[config.mk]
export PLATFORM = ihp-sg13g2
export DESIGN_NAME = keyboard_matrix_responder_flat
export DESIGN_NICKNAME = d
export VERILOG_FILES = /design/src/rtl/keyboard_matrix_responder_if.sv /design/src/rtl/keyboard_matrix_responder.sv /design/src/flat_wrapper.sv
export SDC_FILE = /design/constraint.sdc
export NUM_CORES = 1
export LEC_CHECK = 0
export ABC_AREA = 1
export BUFFER_PORTS_ARGS = -buffer_cell sg13g2_buf_4
export CAP_MARGIN = 15
export CORE_UTILIZATION = 48
export DETAILED_ROUTE_END_ITERATION = 10
export PLACE_DENSITY = 0.73
export SETUP_SLACK_MARGIN = 0.1
export SYNTH_ARGS = -nofsm -noshare
export SYNTH_HDL_FRONTEND = slang
export SYNTH_SLANG_ARGS = --single-unit
[constraint.sdc]
create_clock -name o2 -period 5.3 [get_ports o2]
set_clock_uncertainty 0.2 [all_clocks]
set_input_delay 0.53 -clock o2 [delete_from_list [all_inputs] [get_ports o2]]
set_output_delay 0.53 -clock o2 [all_outputs]
set_load 0.02 [all_outputs]
[src/rtl/keyboard_matrix_responder_if.sv]
// keyboard_matrix_responder_if: host key-event handshake, modifier levels and POKEY scan lines
// Signals:
//   key_valid/key_ready/key_code/key_make  host make/break event handshake
//   shift_in/ctrl_in/break_in              host modifier levels
//   key_scan_L                             POKEY scan lines, active low
//   kr1_L/kr2_L                            key-return lines back to POKEY
//   any_key                                OR of the pressed bitmap
// Modports: master = host/POKEY side, slave = responder.
interface keyboard_matrix_responder_if #(
    parameter int SCAN_BITS = 6
);
    logic [SCAN_BITS-1:0] key_scan_L;
    logic                 kr1_L;
    logic                 kr2_L;
    logic                 key_valid;
    logic                 key_ready;
    logic [SCAN_BITS-1:0] key_code;
    logic                 key_make;
    logic                 shift_in;
    logic                 ctrl_in;
    logic                 break_in;
    logic                 any_key;

    modport master (
        output key_scan_L, key_valid, key_code, key_make, shift_in, ctrl_in, break_in,
        input  kr1_L, kr2_L, key_ready, any_key
    );

    modport slave (
        input  key_scan_L, key_valid, key_code, key_make, shift_in, ctrl_in, break_in,
        output kr1_L, kr2_L, key_ready, any_key
    );
endinterface

[src/rtl/keyboard_matrix_responder.sv]
// keyboard_matrix_responder: Atari keyboard matrix answering POKEY scans from host make/break events
// Ports:
//   o2   system clock, all state on posedge
//   rst  asynchronous active-high reset
//   bus  slave side of keyboard_matrix_responder_if (event handshake, modifiers,
//        scan lines in, kr1_L/kr2_L/any_key out)
module keyboard_matrix_responder #(
    parameter int                   SCAN_BITS = 6,
    parameter int                   MIN_SCANS = 2,
    parameter logic [SCAN_BITS-1:0] SHIFT_IDX = 6'd16,
    parameter logic [SCAN_BITS-1:0] CTRL_IDX  = 6'd0,
    parameter logic [SCAN_BITS-1:0] BREAK_IDX = 6'd48
) (
    input logic                        o2,
    input logic                        rst,
    keyboard_matrix_responder_if.slave bus
);
    localparam int KEYS = 1 << SCAN_BITS;
    localparam int CW   = MIN_SCANS > 0 ? $clog2(MIN_SCANS + 1) : 1;

    typedef enum logic {IDLE, HOLD} state_t;

    state_t               state_q, state_d;
    logic [KEYS-1:0]      pressed_q, pressed_d;
    logic [CW-1:0]        wrap_cnt_q, wrap_cnt_d;
    logic [SCAN_BITS-1:0] idx, prev_idx_q;
    logic                 shift_q, ctrl_q, break_q;
    logic                 wrap, hold_done;

    assign idx  = ~bus.key_scan_L;
    // A scan pass completes when the index lands on 0 coming from anywhere else;
    // a scan parked on one index therefore never completes a pass.
    assign wrap = idx == '0 && prev_idx_q != '0;
    // HOLD ends on the edge that would bring wrap_cnt to MIN_SCANS; with no
    // required passes it lasts a single cycle.
    assign hold_done = MIN_SCANS == 0 || (wrap && wrap_cnt_q == CW'(MIN_SCANS - 1));

    always_comb begin
        state_d    = state_q;
        pressed_d  = pressed_q;
        wrap_cnt_d = wrap_cnt_q;
        if (state_q == IDLE) begin
            if (bus.key_valid) begin
                pressed_d[bus.key_code] = bus.key_make;
                wrap_cnt_d              = '0;
                state_d                 = HOLD;
            end
        end else begin
            wrap_cnt_d = wrap ? wrap_cnt_q + CW'(1) : wrap_cnt_q;
            state_d    = hold_done ? IDLE : HOLD;
        end
    end

    always_ff @(posedge o2 or posedge rst) begin
        if (rst) begin
            state_q    <= IDLE;
            pressed_q  <= '0;
            wrap_cnt_q <= '0;
            prev_idx_q <= '1;
            shift_q    <= 1'b0;
            ctrl_q     <= 1'b0;
            break_q    <= 1'b0;
        end else begin
            state_q    <= state_d;
            pressed_q  <= pressed_d;
            wrap_cnt_q <= wrap_cnt_d;
            prev_idx_q <= idx;
            shift_q    <= bus.shift_in;
            ctrl_q     <= bus.ctrl_in;
            break_q    <= bus.break_in;
        end
    end

    // Both return lines are combinational from the scan index so POKEY sees the
    // answer for the index it drives within the same cycle.
    assign bus.kr1_L     = ~pressed_q[idx];
    assign bus.kr2_L     = ~((idx == SHIFT_IDX && shift_q) || (idx == CTRL_IDX && ctrl_q) ||
                             (idx == BREAK_IDX && break_q));
    assign bus.key_ready = state_q == IDLE;
    assign bus.any_key   = |pressed_q;
endmodule

[src/flat_wrapper.sv]
// flat-port wrapper written by rule: the top's interface ports become plain ports
module keyboard_matrix_responder_flat 
#(
    parameter int                   SCAN_BITS = 6,
    parameter int                   MIN_SCANS = 2,
    parameter logic [SCAN_BITS-1:0] SHIFT_IDX = 6'd16,
    parameter logic [SCAN_BITS-1:0] CTRL_IDX  = 6'd0,
    parameter logic [SCAN_BITS-1:0] BREAK_IDX = 6'd48
)
  (o2, rst, bus_key_scan_L, bus_key_valid, bus_key_code, bus_key_make, bus_shift_in, bus_ctrl_in, bus_break_in, bus_kr1_L, bus_kr2_L, bus_key_ready, bus_any_key);
  keyboard_matrix_responder_if #(.SCAN_BITS(SCAN_BITS)) bus_i ();
  input logic o2;
  input logic rst;
  input wire logic [$bits(bus_i.key_scan_L)-1:0] bus_key_scan_L;
  input wire logic [$bits(bus_i.key_valid)-1:0] bus_key_valid;
  input wire logic [$bits(bus_i.key_code)-1:0] bus_key_code;
  input wire logic [$bits(bus_i.key_make)-1:0] bus_key_make;
  input wire logic [$bits(bus_i.shift_in)-1:0] bus_shift_in;
  input wire logic [$bits(bus_i.ctrl_in)-1:0] bus_ctrl_in;
  input wire logic [$bits(bus_i.break_in)-1:0] bus_break_in;
  output wire logic [$bits(bus_i.kr1_L)-1:0] bus_kr1_L;
  output wire logic [$bits(bus_i.kr2_L)-1:0] bus_kr2_L;
  output wire logic [$bits(bus_i.key_ready)-1:0] bus_key_ready;
  output wire logic [$bits(bus_i.any_key)-1:0] bus_any_key;
  assign bus_i.key_scan_L = bus_key_scan_L;
  assign bus_i.key_valid = bus_key_valid;
  assign bus_i.key_code = bus_key_code;
  assign bus_i.key_make = bus_key_make;
  assign bus_i.shift_in = bus_shift_in;
  assign bus_i.ctrl_in = bus_ctrl_in;
  assign bus_i.break_in = bus_break_in;
  assign bus_kr1_L = bus_i.kr1_L;
  assign bus_kr2_L = bus_i.kr2_L;
  assign bus_key_ready = bus_i.key_ready;
  assign bus_any_key = bus_i.any_key;
  keyboard_matrix_responder #(.SCAN_BITS(SCAN_BITS), .MIN_SCANS(MIN_SCANS), .SHIFT_IDX(SHIFT_IDX), .CTRL_IDX(CTRL_IDX), .BREAK_IDX(BREAK_IDX)) u_core (.o2(o2), .rst(rst), .bus(bus_i));
endmodule
==> flow_summary.ini, run 1 <==
[run_status]
status = finished with violations
violations = fanout limit

[placement]
place.gp.congestion = 0.480
dp_slack_ns = 2.87
hpwl_um = 11200
port_buffers = 22
numPlacedInstances = 565

[routing]
wl_per_cell_um = 25.9
viasPerCell = 6.52
dr.pass1.iters = 4
drc = 0
num_vias = 3820
drtAntennaViolNets = 0
drt_iter0_markers = 232
routed_wl_um = 15200

[clocking]
cts_made_buffers = 17
clkLatencyLatePin_ns = 0.33
cts_root_buf = buf_4
h-tree-depth = 4
clk_pin_slew_ns = 0.03
cts_tree = built
clockBufferDepth = 2
holdBufCountCts = 0
clock_sinks = 76
cts_resized = 0
cts_setup_buffers = 0

[final_layout]
antenna_cells = 0
final_common_cell = nand2_1
instances_no_fill = 586
final_cell_mix = 176 x nand2_1, 76 x dfrbpq_1, 65 x o21ai_1
utilization_pct = 53.1
area_delta_synth_final_pct = 9.10
fin_nets = 603
drive_gt1_share_pct = 11.1

[power]
intPower_mw = 1.04
pwr-share-comb_pct = 6.3
power_density_nw_per_um2 = 150
switching_share_pct = 16.5
leakage_nw = 495
vdd_drop_max_mv = 11.3
power.net_switching_uw = 205
p_clk_share_pct = 30.6
seqPwrFrac_pct = 63.1

[min_path]
worstHoldPathCells = 1
min_path_type = input port to register
min_to = u_core.break_q$_DFF_PP0_
hp-start = bus_break_in

[synth]
synth_top_area_share_pct = 48.7
synth_top_flop_cell = dfrbpq_1
synth_seq_area_share_pct = 48.7
syn_nets = 552
avgSynthCellArea_um2 = 14.3
synth_warnings = 1
yosysUniqueCellTypes = 25
synth.area.top_cells = dfrbpq_1 49%, nand2_1 17%, o21ai_1 7.7%
ys_ff_latch = 76
yosysTopAreaCell = dfrbpq_1
netlist_instances = 533
syn-cell-area_um2 = 7640

[die]
start_util_pct = 48.7
dieArea_um2 = 26000
die_w_um = 161
die_h_um = 161
std_cell_rows = 33
io_pins = 23
tap_cells = 0
core-area_um2 = 15700

[sta]
setup_viol = 0
fmax_mhz = 410
grt_setup_unrepaired = false
hold_viol = 0
slew_headroom_pct = 76.7
finalCritPeriodShare_pct = 46.0
worst_pin_slew_ns = 0.584
drv_fanout = 1
finalCriticalPeriod_ns = 2.44
fin_ws_ns = 2.86
timing.hold.ws_ns = 0.0810
drv_slew = 0
totalNegativeSetupSlack_ns = 0

[critical_path]
start_kind = input port
crit_fanout = 8
cp.arrival_ns = 1.71
slowest_stage = buf_1
worstReg2RegStart = u_core.state_q$_DFF_PP0_
crit_path_cell_trace = buf_4 -> buf_1 -> buf_1 -> buf_1 -> nand2b_1 -> nand3_1 -> nand3_1 -> nand3_1 -> nand2_1 -> nand2_1 -> nand2_1 -> nor2_1 -> buf_4
critical_path_class = input port to output pin
slowest_delay_ns = 0.17
rr_endpoint = u_core.pressed_q[51]$_DFFE_PP0P_
r2r_slack_ns = 3.71
end_kind = output pin
crit_required_ns = 4.57
worst_r2r_path_depth = 5

[global_routing]
grt_pass1_wl_um = 24400
grt_overflow = 0
grt_max_degree = 17
grt.total_usage_pct = 8.32
antenna_found_initial = 0
first_global_vias = 3761

[run]
cap_violations = 0
==> cell usage after synthesis, types with 6 or more instances <==
master	n
nand2_1	176
dfrbpq_1	76
o21ai_1	65
nand3_1	50
inv_1	37
nand2b_1	35
buf_2	15
nor4_1	14
nor3_2	13
a21oi_1	10
buf_1	6
nand4_1	6
nor2_1	6
nor2b_1	6
==> layout make-up <==
cell class	instances	area [um2]
fillers	907	7350
flip-flops and latches	76	3720
multi-input cells	391	3380
repair buffers	56	566
clock buffers	17	392
inverters	42	252
clock inverters	4	21.8
==> through the flow <==
step / instance area, um2 / total power, mW
4_1_cts: 8340 / 1.25
5_1_grt: 8340 / 1.29
3_5_place_dp: 7920 / 0.873
3_3_place_gp: 7920 / 0.871
6_report: 8340 / 1.25
2_1_floorplan: 7640 / 0.850
==> power groups by stage <==
stage	Combinational, mW	Sequential [mW]	Clock, mW
after detailed placement	0.0774	0.795	0
final	0.0783	0.787	0.382
after global routing	0.0874	0.787	0.415
after CTS	0.0779	0.787	0.389
after global placement	0.0755	0.795	0
after floorplan	0.0537	0.796	0
==> cells by family after synthesis <==
logic type             Yosys count  synth area share [%]
AO/OA/AOI/OAI                   75                  8.91
buffers and inverters           66                  7.03
AND/OR/NAND/NOR                316                  35.3
flip-flops                      76                  48.7
==> how the worst max path moves through the flow <==
stage | cells after the start | endpoint | from
2_1_floorplan | 1 | u_core.break_q$_DFF_PP0_ | rst
3_3_place_gp | 13 | bus_kr1_L | bus_key_scan_L[2]
3_5_place_dp | 13 | bus_kr1_L | bus_key_scan_L[2]
4_1_cts | 13 | bus_kr1_L | bus_key_scan_L[2]
5_1_grt | 13 | bus_kr1_L | bus_key_scan_L[2]
6_report | 13 | bus_kr1_L | bus_key_scan_L[2]
==> sequential cells by signal (all words and copies together), names as in the netlist <==
| name | flops |
|---|---|
| u_core.state_q | 1 |
| u_core.wrap_cnt_q | 2 |
| u_core.shift_q | 1 |
| u_core.pressed_q | 64 |
| u_core.prev_idx_q | 6 |
| u_core.ctrl_q | 1 |
| u_core.break_q | 1 |
==> routing by layer <==
layer	GRT usage, %	routed length (um)
Metal2	21.3	7830
Metal4	0	584
Metal3	12.9	6700
Metal5	0	44
==> critical path, delay by kind of cell <==
family,cells,cell delay (ns)
buffers and inverters,5,0.64
AND/OR/NAND/NOR,8,0.52
(Power assumes the default switching activity.)
==> inputs of run 2 (changes only) <==
--- a/config.mk
+++ b/config.mk
@@ -5,7 +5,7 @@
 export SDC_FILE = /design/constraint.sdc
 export NUM_CORES = 1
 export LEC_CHECK = 0
-export ABC_AREA = 1
+export ABC_AREA = 0
 export BUFFER_PORTS_ARGS = -buffer_cell sg13g2_buf_4
 export CAP_MARGIN = 15
 export CORE_UTILIZATION = 48
==> constraint.sdc (replaced) <==
create_clock -name o2 -period 2.35 [get_ports o2]
set_clock_uncertainty 0.2 [all_clocks]
set_input_delay 0.235 -clock o2 [delete_from_list [all_inputs] [get_ports o2]]
set_output_delay 0.235 -clock o2 [all_outputs]
set_load 0.02 [all_outputs]
==> run 2 against run 1 <==
Clock power rose by 120%. Non-clock buffer count rose by 14. Global-route usage shrank 0.70 points. Final cell count decreased by 27%. Via count is 24% lower. Synthesized cell count down 32%. The flow still finishes with violations (fanout limit).
==> flow_summary.ini, run 2 <==
[critical_path]
cp_num_cells = 8
worstReg2RegStart = u_core.state_q$_DFF_PP0_
critical_path_class = input port to output pin
end_kind = output pin
slowest_stage = dlygate4sd3_1
startpoint = bus_key_scan_L[1]
crit_family = buffers and inverters
start_kind = input port
crit_required_ns = 1.91
crit_fanout = 8
endpoint = bus_kr1_L
cp_num_buf_inv = 4
crit_path_cell_trace = dlygate4sd3_1 -> buf_4 -> buf_1 -> nor2_1 -> a221oi_1 -> a221oi_1 -> or4_1 -> buf_4
r2r_slack_ns = 0.85
slowest_delay_ns = 0.35
cp.arrival_ns = 1.73
rr_endpoint = u_core.pressed_q[11]$_DFFE_PP0P_
worst_r2r_path_depth = 4

[power]
power_density_nw_per_um2 = 339
power_mw = 2.77
vdd_drop_max_mv = 2.94
leakage_nw = 479

[sta]
fmax_mhz = 461
setup_viol = 0
worst_pin_slew_ns = 0.535
finalCriticalPeriod_ns = 2.17
drv_slew = 0
hold_viol = 0
finalCritPeriodShare_pct = 92.3
grt_setup_unrepaired = false
totalNegativeSetupSlack_ns = 0
drv_fanout = 1
slew_headroom_pct = 78.7

[synth]
synth_seq_area_share_pct = 50.1
synth_top_flop_cell = dfrbpq_1
avgSynthCellArea_um2 = 20.3
synth.area.top_cells = dfrbpq_1 50%, mux2_1 17%, nor2_1 6.7%
ys_ff_latch = 76
synth_top_area_share_pct = 50.1
synth_warnings = 1
yosys.cell_count.top_type = dfrbpq_1
synth.top_cells.by_count = 76 x dfrbpq_1, 71 x mux2_1, 69 x nor2_1, 16 x nor4_1, 14 x nand3_1
netlist_instances = 365
yosysTopAreaCell = dfrbpq_1
syn-cell-area_um2 = 7420
yosysUniqueCellTypes = 30
syn_nets = 384

[routing]
drtAntennaViolNets = 0
wl_metal4_um = 752
wl_per_cell_um = 32.7
num_vias = 2913
drt_iter0_markers = 200
routed_wl_um = 13900
wl_metal2_um = 6730
dr.pass1.iters = 4
drc = 0
viasPerCell = 6.84
wl_metal3_um = 6450

[global_routing]
grt_pass1_wl_um = 21700
grt_max_degree = 17
antenna_found_initial = 0
grt.total_usage_pct = 7.62
grt_overflow = 0
first_global_vias = 3019

[final_layout]
fin_nets = 443
antenna_cells = 0
top_register = u_core.pressed_q
final_cell_mix = 76 x dfrbpq_1, 71 x mux2_1, 69 x nor2_1
reg_top3 = u_core.pressed_q (64), u_core.prev_idx_q (6), u_core.wrap_cnt_q (2)
drive_gt1_share_pct = 11.7
final_common_cell = dfrbpq_1
instances_no_fill = 426
largest_reg_flops = 64
area_delta_synth_final_pct = 10.1

[die]
die_w_um = 159
tap_cells = 0
dieArea_um2 = 25400
start_util_pct = 49.6
die_h_um = 159
core-area_um2 = 15000
io_pins = 23
std_cell_rows = 32

[clocking]
cts_tree = built
cts_setup_buffers = 0
clk_pin_slew_ns = 0.03
clkLatencyLatePin_ns = 0.33
cts_root_buf = buf_4
cts_made_buffers = 17
clock_sinks = 76
clockBufferDepth = 2
h-tree-depth = 4

[min_path]
min_path_type = input port to async pin

[placement]
place.gp.congestion = 0.479
numPlacedInstances = 394
hpwl_um = 10300
port_buffers = 22

[run_status]
status = finished with violations
violations = fanout limit

[run]
cap_violations = 0
==> run 2: worst min path at each step <==
stage,slack [ns],end,cells past startpoint
floorplan,0.07,u_core.break_q$_DFF_PP0_,0
global placement,0.09,u_core.wrap_cnt_q[0]$_DFFE_PP0P_,1
detailed placement,0.09,u_core.wrap_cnt_q[0]$_DFFE_PP0P_,1
CTS,0.05,u_core.pressed_q[36]$_DFFE_PP0P_,2
global route,0.05,u_core.pressed_q[47]$_DFFE_PP0P_,4
finish,0.06,u_core.pressed_q[36]$_DFFE_PP0P_,2
==> run 2: area by class of cell <==
type | instances | area (um2)
Inverter | 8 | 43.5
Fill cell | 772 | 6810
Sequential cell | 76 | 3720
Clock inverter | 4 | 21.8
Timing Repair Buffer | 70 | 769
Multi-Input combinational cell | 251 | 3220
Clock buffer | 17 | 392
==> run 2: power by group <==
| group | switching, mW | internal (mW) | total (mW) |
|---|---|---|---|
| Clock | 0.333 | 0.518 | 0.851 |
| Combinational | 0.0805 | 0.0730 | 0.154 |
| Sequential | 0.00567 | 1.76 | 1.76 |
| Total | 0.420 | 2.35 | 2.77 |
==> run 2: metrics by stage <==
stage               hold WS (ns)  cell area, um2  utilization (%)  setup slack [ns]
floorplan                 0.0672            7420                -             0.386
global placement          0.0852            7580             50.6             0.552
detailed placement        0.0897            7580             50.6             0.521
CTS                       0.0464            8170             54.5             0.143
global route              0.0488            8170             54.6             0.118
finish                    0.0559            8170             54.6             0.182
==> run 2: cell families (layout without fill, tap and decap cells) <==
| family | count (synthesis) | in the layout | share of synthesized area (%) |
|---|---|---|---|
| AOI/OAI and AO/OA | 17 | 17 | 2.54 |
| buffers and inverters | 38 | 99 | 6.45 |
| DFF | 76 | 76 | 50.1 |
| and+or+nand+nor | 150 | 150 | 17.8 |
| muxes | 84 | 84 | 23.0 |
==> run 2: what timing repair did <==
action / in CTS / in global routing
hold buffers: 11 / 0
hold endpoints to repair: 15 / 0
setup endpoints to repair: 0 / 1
resized for setup: 0 / 1
==> run 2: metal layers <==
metal / part of all wire, % / track usage, %
Metal2: 48 / 18.2
Metal3: 46 / 12.6
Metal4: 5.4 / 0.284
Metal5: 0.043 / 0
==> inputs of run 3 (changes only) <==
--- a/config.mk
+++ b/config.mk
@@ -10,6 +10,7 @@
 export CAP_MARGIN = 15
 export CORE_UTILIZATION = 48
 export DETAILED_ROUTE_END_ITERATION = 10
+export HOLD_SLACK_MARGIN = 0.15
 export PLACE_DENSITY = 0.73
 export SETUP_SLACK_MARGIN = 0.1
 export SYNTH_ARGS = -nofsm -noshare
==> run 3 against run 2 <==
The run still ends with fanout limit unresolved. Final cell count is 9.9% higher. Fmax is 0.19% higher. Core utilization is 4.6 points higher. Worst setup slack better by 0.0040 ns. Combinational power is 16% higher. Highest routed layer unchanged.
==> flow_summary.ini, run 3 (synthesized netlist as in run 2, its figures left out) <==
[critical_path]
r2r_slack_ns = 0.57
start_kind = input port
cp.arrival_ns = 1.73
worst_r2r_path_depth = 7
crit_required_ns = 1.91
end_kind = output pin
crit_fanout = 8
critical_path_class = input port to output pin

[die]
core-area_um2 = 15000
dieArea_um2 = 25400
start_util_pct = 49.6
std_cell_rows = 32
die_w_um = 159
die_h_um = 159
tap_cells = 0
io_pins = 23

[final_layout]
final_cell_mix = 76 x dfrbpq_1, 71 x mux2_1, 69 x nor2_1
top_register = u_core.pressed_q
drive_gt1_share_pct = 10.7
utilization_pct = 59.1
antenna_cells = 0
reg_top3 = u_core.pressed_q (64), u_core.prev_idx_q (6), u_core.wrap_cnt_q (2)
final_common_cell = dfrbpq_1
largest_reg_flops = 64
area_delta_synth_final_pct = 19.3
fin_nets = 485

[sta]
grt_setup_unrepaired = false
setup_viol = 0
finalCritPeriodShare_pct = 92.1
slew_headroom_pct = 76.4
fmax_mhz = 462
drv_fanout = 1
totalNegativeSetupSlack_ns = 0
finalCriticalPeriod_ns = 2.16
hold_viol = 0
fin_ws_ns = 0.186
worst_pin_slew_ns = 0.592
drv_slew = 0

[min_path]
worstHoldPathCells = 1
min_path_type = register to register

[global_routing]
grt_overflow = 0
grt_pass1_wl_um = 23200
first_global_vias = 3222
antenna_found_initial = 0
grt_max_degree = 17
grt.total_usage_pct = 8.08

[placement]
hpwl_um = 10300
place.gp.congestion = 0.479
dp_slack_ns = 0.521
port_buffers = 22

[run]
cap_violations = 0

[power]
intPower_mw = 2.37
power.net_switching_uw = 429
pwr-share-comb_pct = 6.4
seqPwrFrac_pct = 63.0
switching_share_pct = 15.3
leakage_nw = 450
p_clk_share_pct = 30.6
vdd_drop_max_mv = 2.47
power_density_nw_per_um2 = 316

[clocking]
clockBufferDepth = 2
clk_pin_slew_ns = 0.03
clock_sinks = 76
cts_root_buf = buf_4
clkLatencyLatePin_ns = 0.34
cts_setup_buffers = 0
cts_tree = built
h-tree-depth = 4
cts_made_buffers = 17

[routing]
drt_iter0_markers = 190
dr.pass1.iters = 4
wl_per_cell_um = 31.6
drc = 0
num_vias = 3117
routed_wl_um = 14800
drtAntennaViolNets = 0
viasPerCell = 6.66

[run_status]
status = finished with violations
violations = fanout limit
## run 3: power by group through the flow
stage | logic, mW | clock network, mW | registers, mW
after detailed placement | 0.141 | 0 | 1.78
after global placement | 0.138 | 0 | 1.78
after global routing | 0.192 | 0.913 | 1.76
after floorplan | 0.105 | 0 | 1.78
final | 0.179 | 0.857 | 1.76
after CTS | 0.172 | 0.865 | 1.76
## run 3: final cells by class
type | count | area [um2]
fillers | 729 | 6120
flip-flops and latches | 76 | 3720
multi-input cells | 251 | 3220
repair buffers | 112 | 1460
clock buffers | 17 | 392
inverters | 8 | 43.5
clock inverters | 4 | 21.8
## run 3: worst max-delay path, stage by stage
cell and delay [ns]:
dlygate4sd3_1 0.35, buf_4 0.09, buf_1 0.19, mux4_1 0.27, nand2b_1 0.09, a221oi_1 0.21
or4_1 0.19, buf_4 0.12
## run 3: per-layer routing
layer   GRT usage [%]  part of all wire [%]  vias to the layer above  wire, um
Metal5              0                  0.47                        -        69
Metal4          0.409                   4.4                        2       656
Metal3           12.7                    44                       87      6570
Metal2           20.1                    51                     1454      7520
Metal1              -                     -                     1574         -
## run 3: final timing paths
check / startpoint / end
min in group asynchronous: rst / u_core.pressed_q[36]$_DFFE_PP0P_
min: u_core.pressed_q[6]$_DFFE_PP0P_ / u_core.pressed_q[6]$_DFFE_PP0P_
max reg2reg: u_core.state_q$_DFF_PP0_ / u_core.wrap_cnt_q[0]$_DFFE_PP0P_
min reg2reg: u_core.pressed_q[6]$_DFFE_PP0P_ / u_core.pressed_q[6]$_DFFE_PP0P_
max: bus_key_scan_L[1] / bus_kr1_L
max in group asynchronous: rst / u_core.wrap_cnt_q[0]$_DFFE_PP0P_
## run 3: per-stage QoR
stage	cell area, um2	total power [mW]	instances	hold WS, ns
after detailed placement	7580	1.92	394	0.0897
after global routing	8860	2.87	468	0.161
after CTS	8770	2.80	463	0.150
after global placement	7580	1.92	394	0.0852
final	8860	2.80	468	0.146
after floorplan	7420	1.89	365	0.0672
## run 3: repair_timing
| action | 4_1_cts | 5_1_grt |
|---|---|---|
| hold endpoints to repair | 59 | 5 |
| gates resized for setup | 0 | 1 |
| setup endpoints to repair | 0 | 1 |
| hold buffers | 48 | 5 |
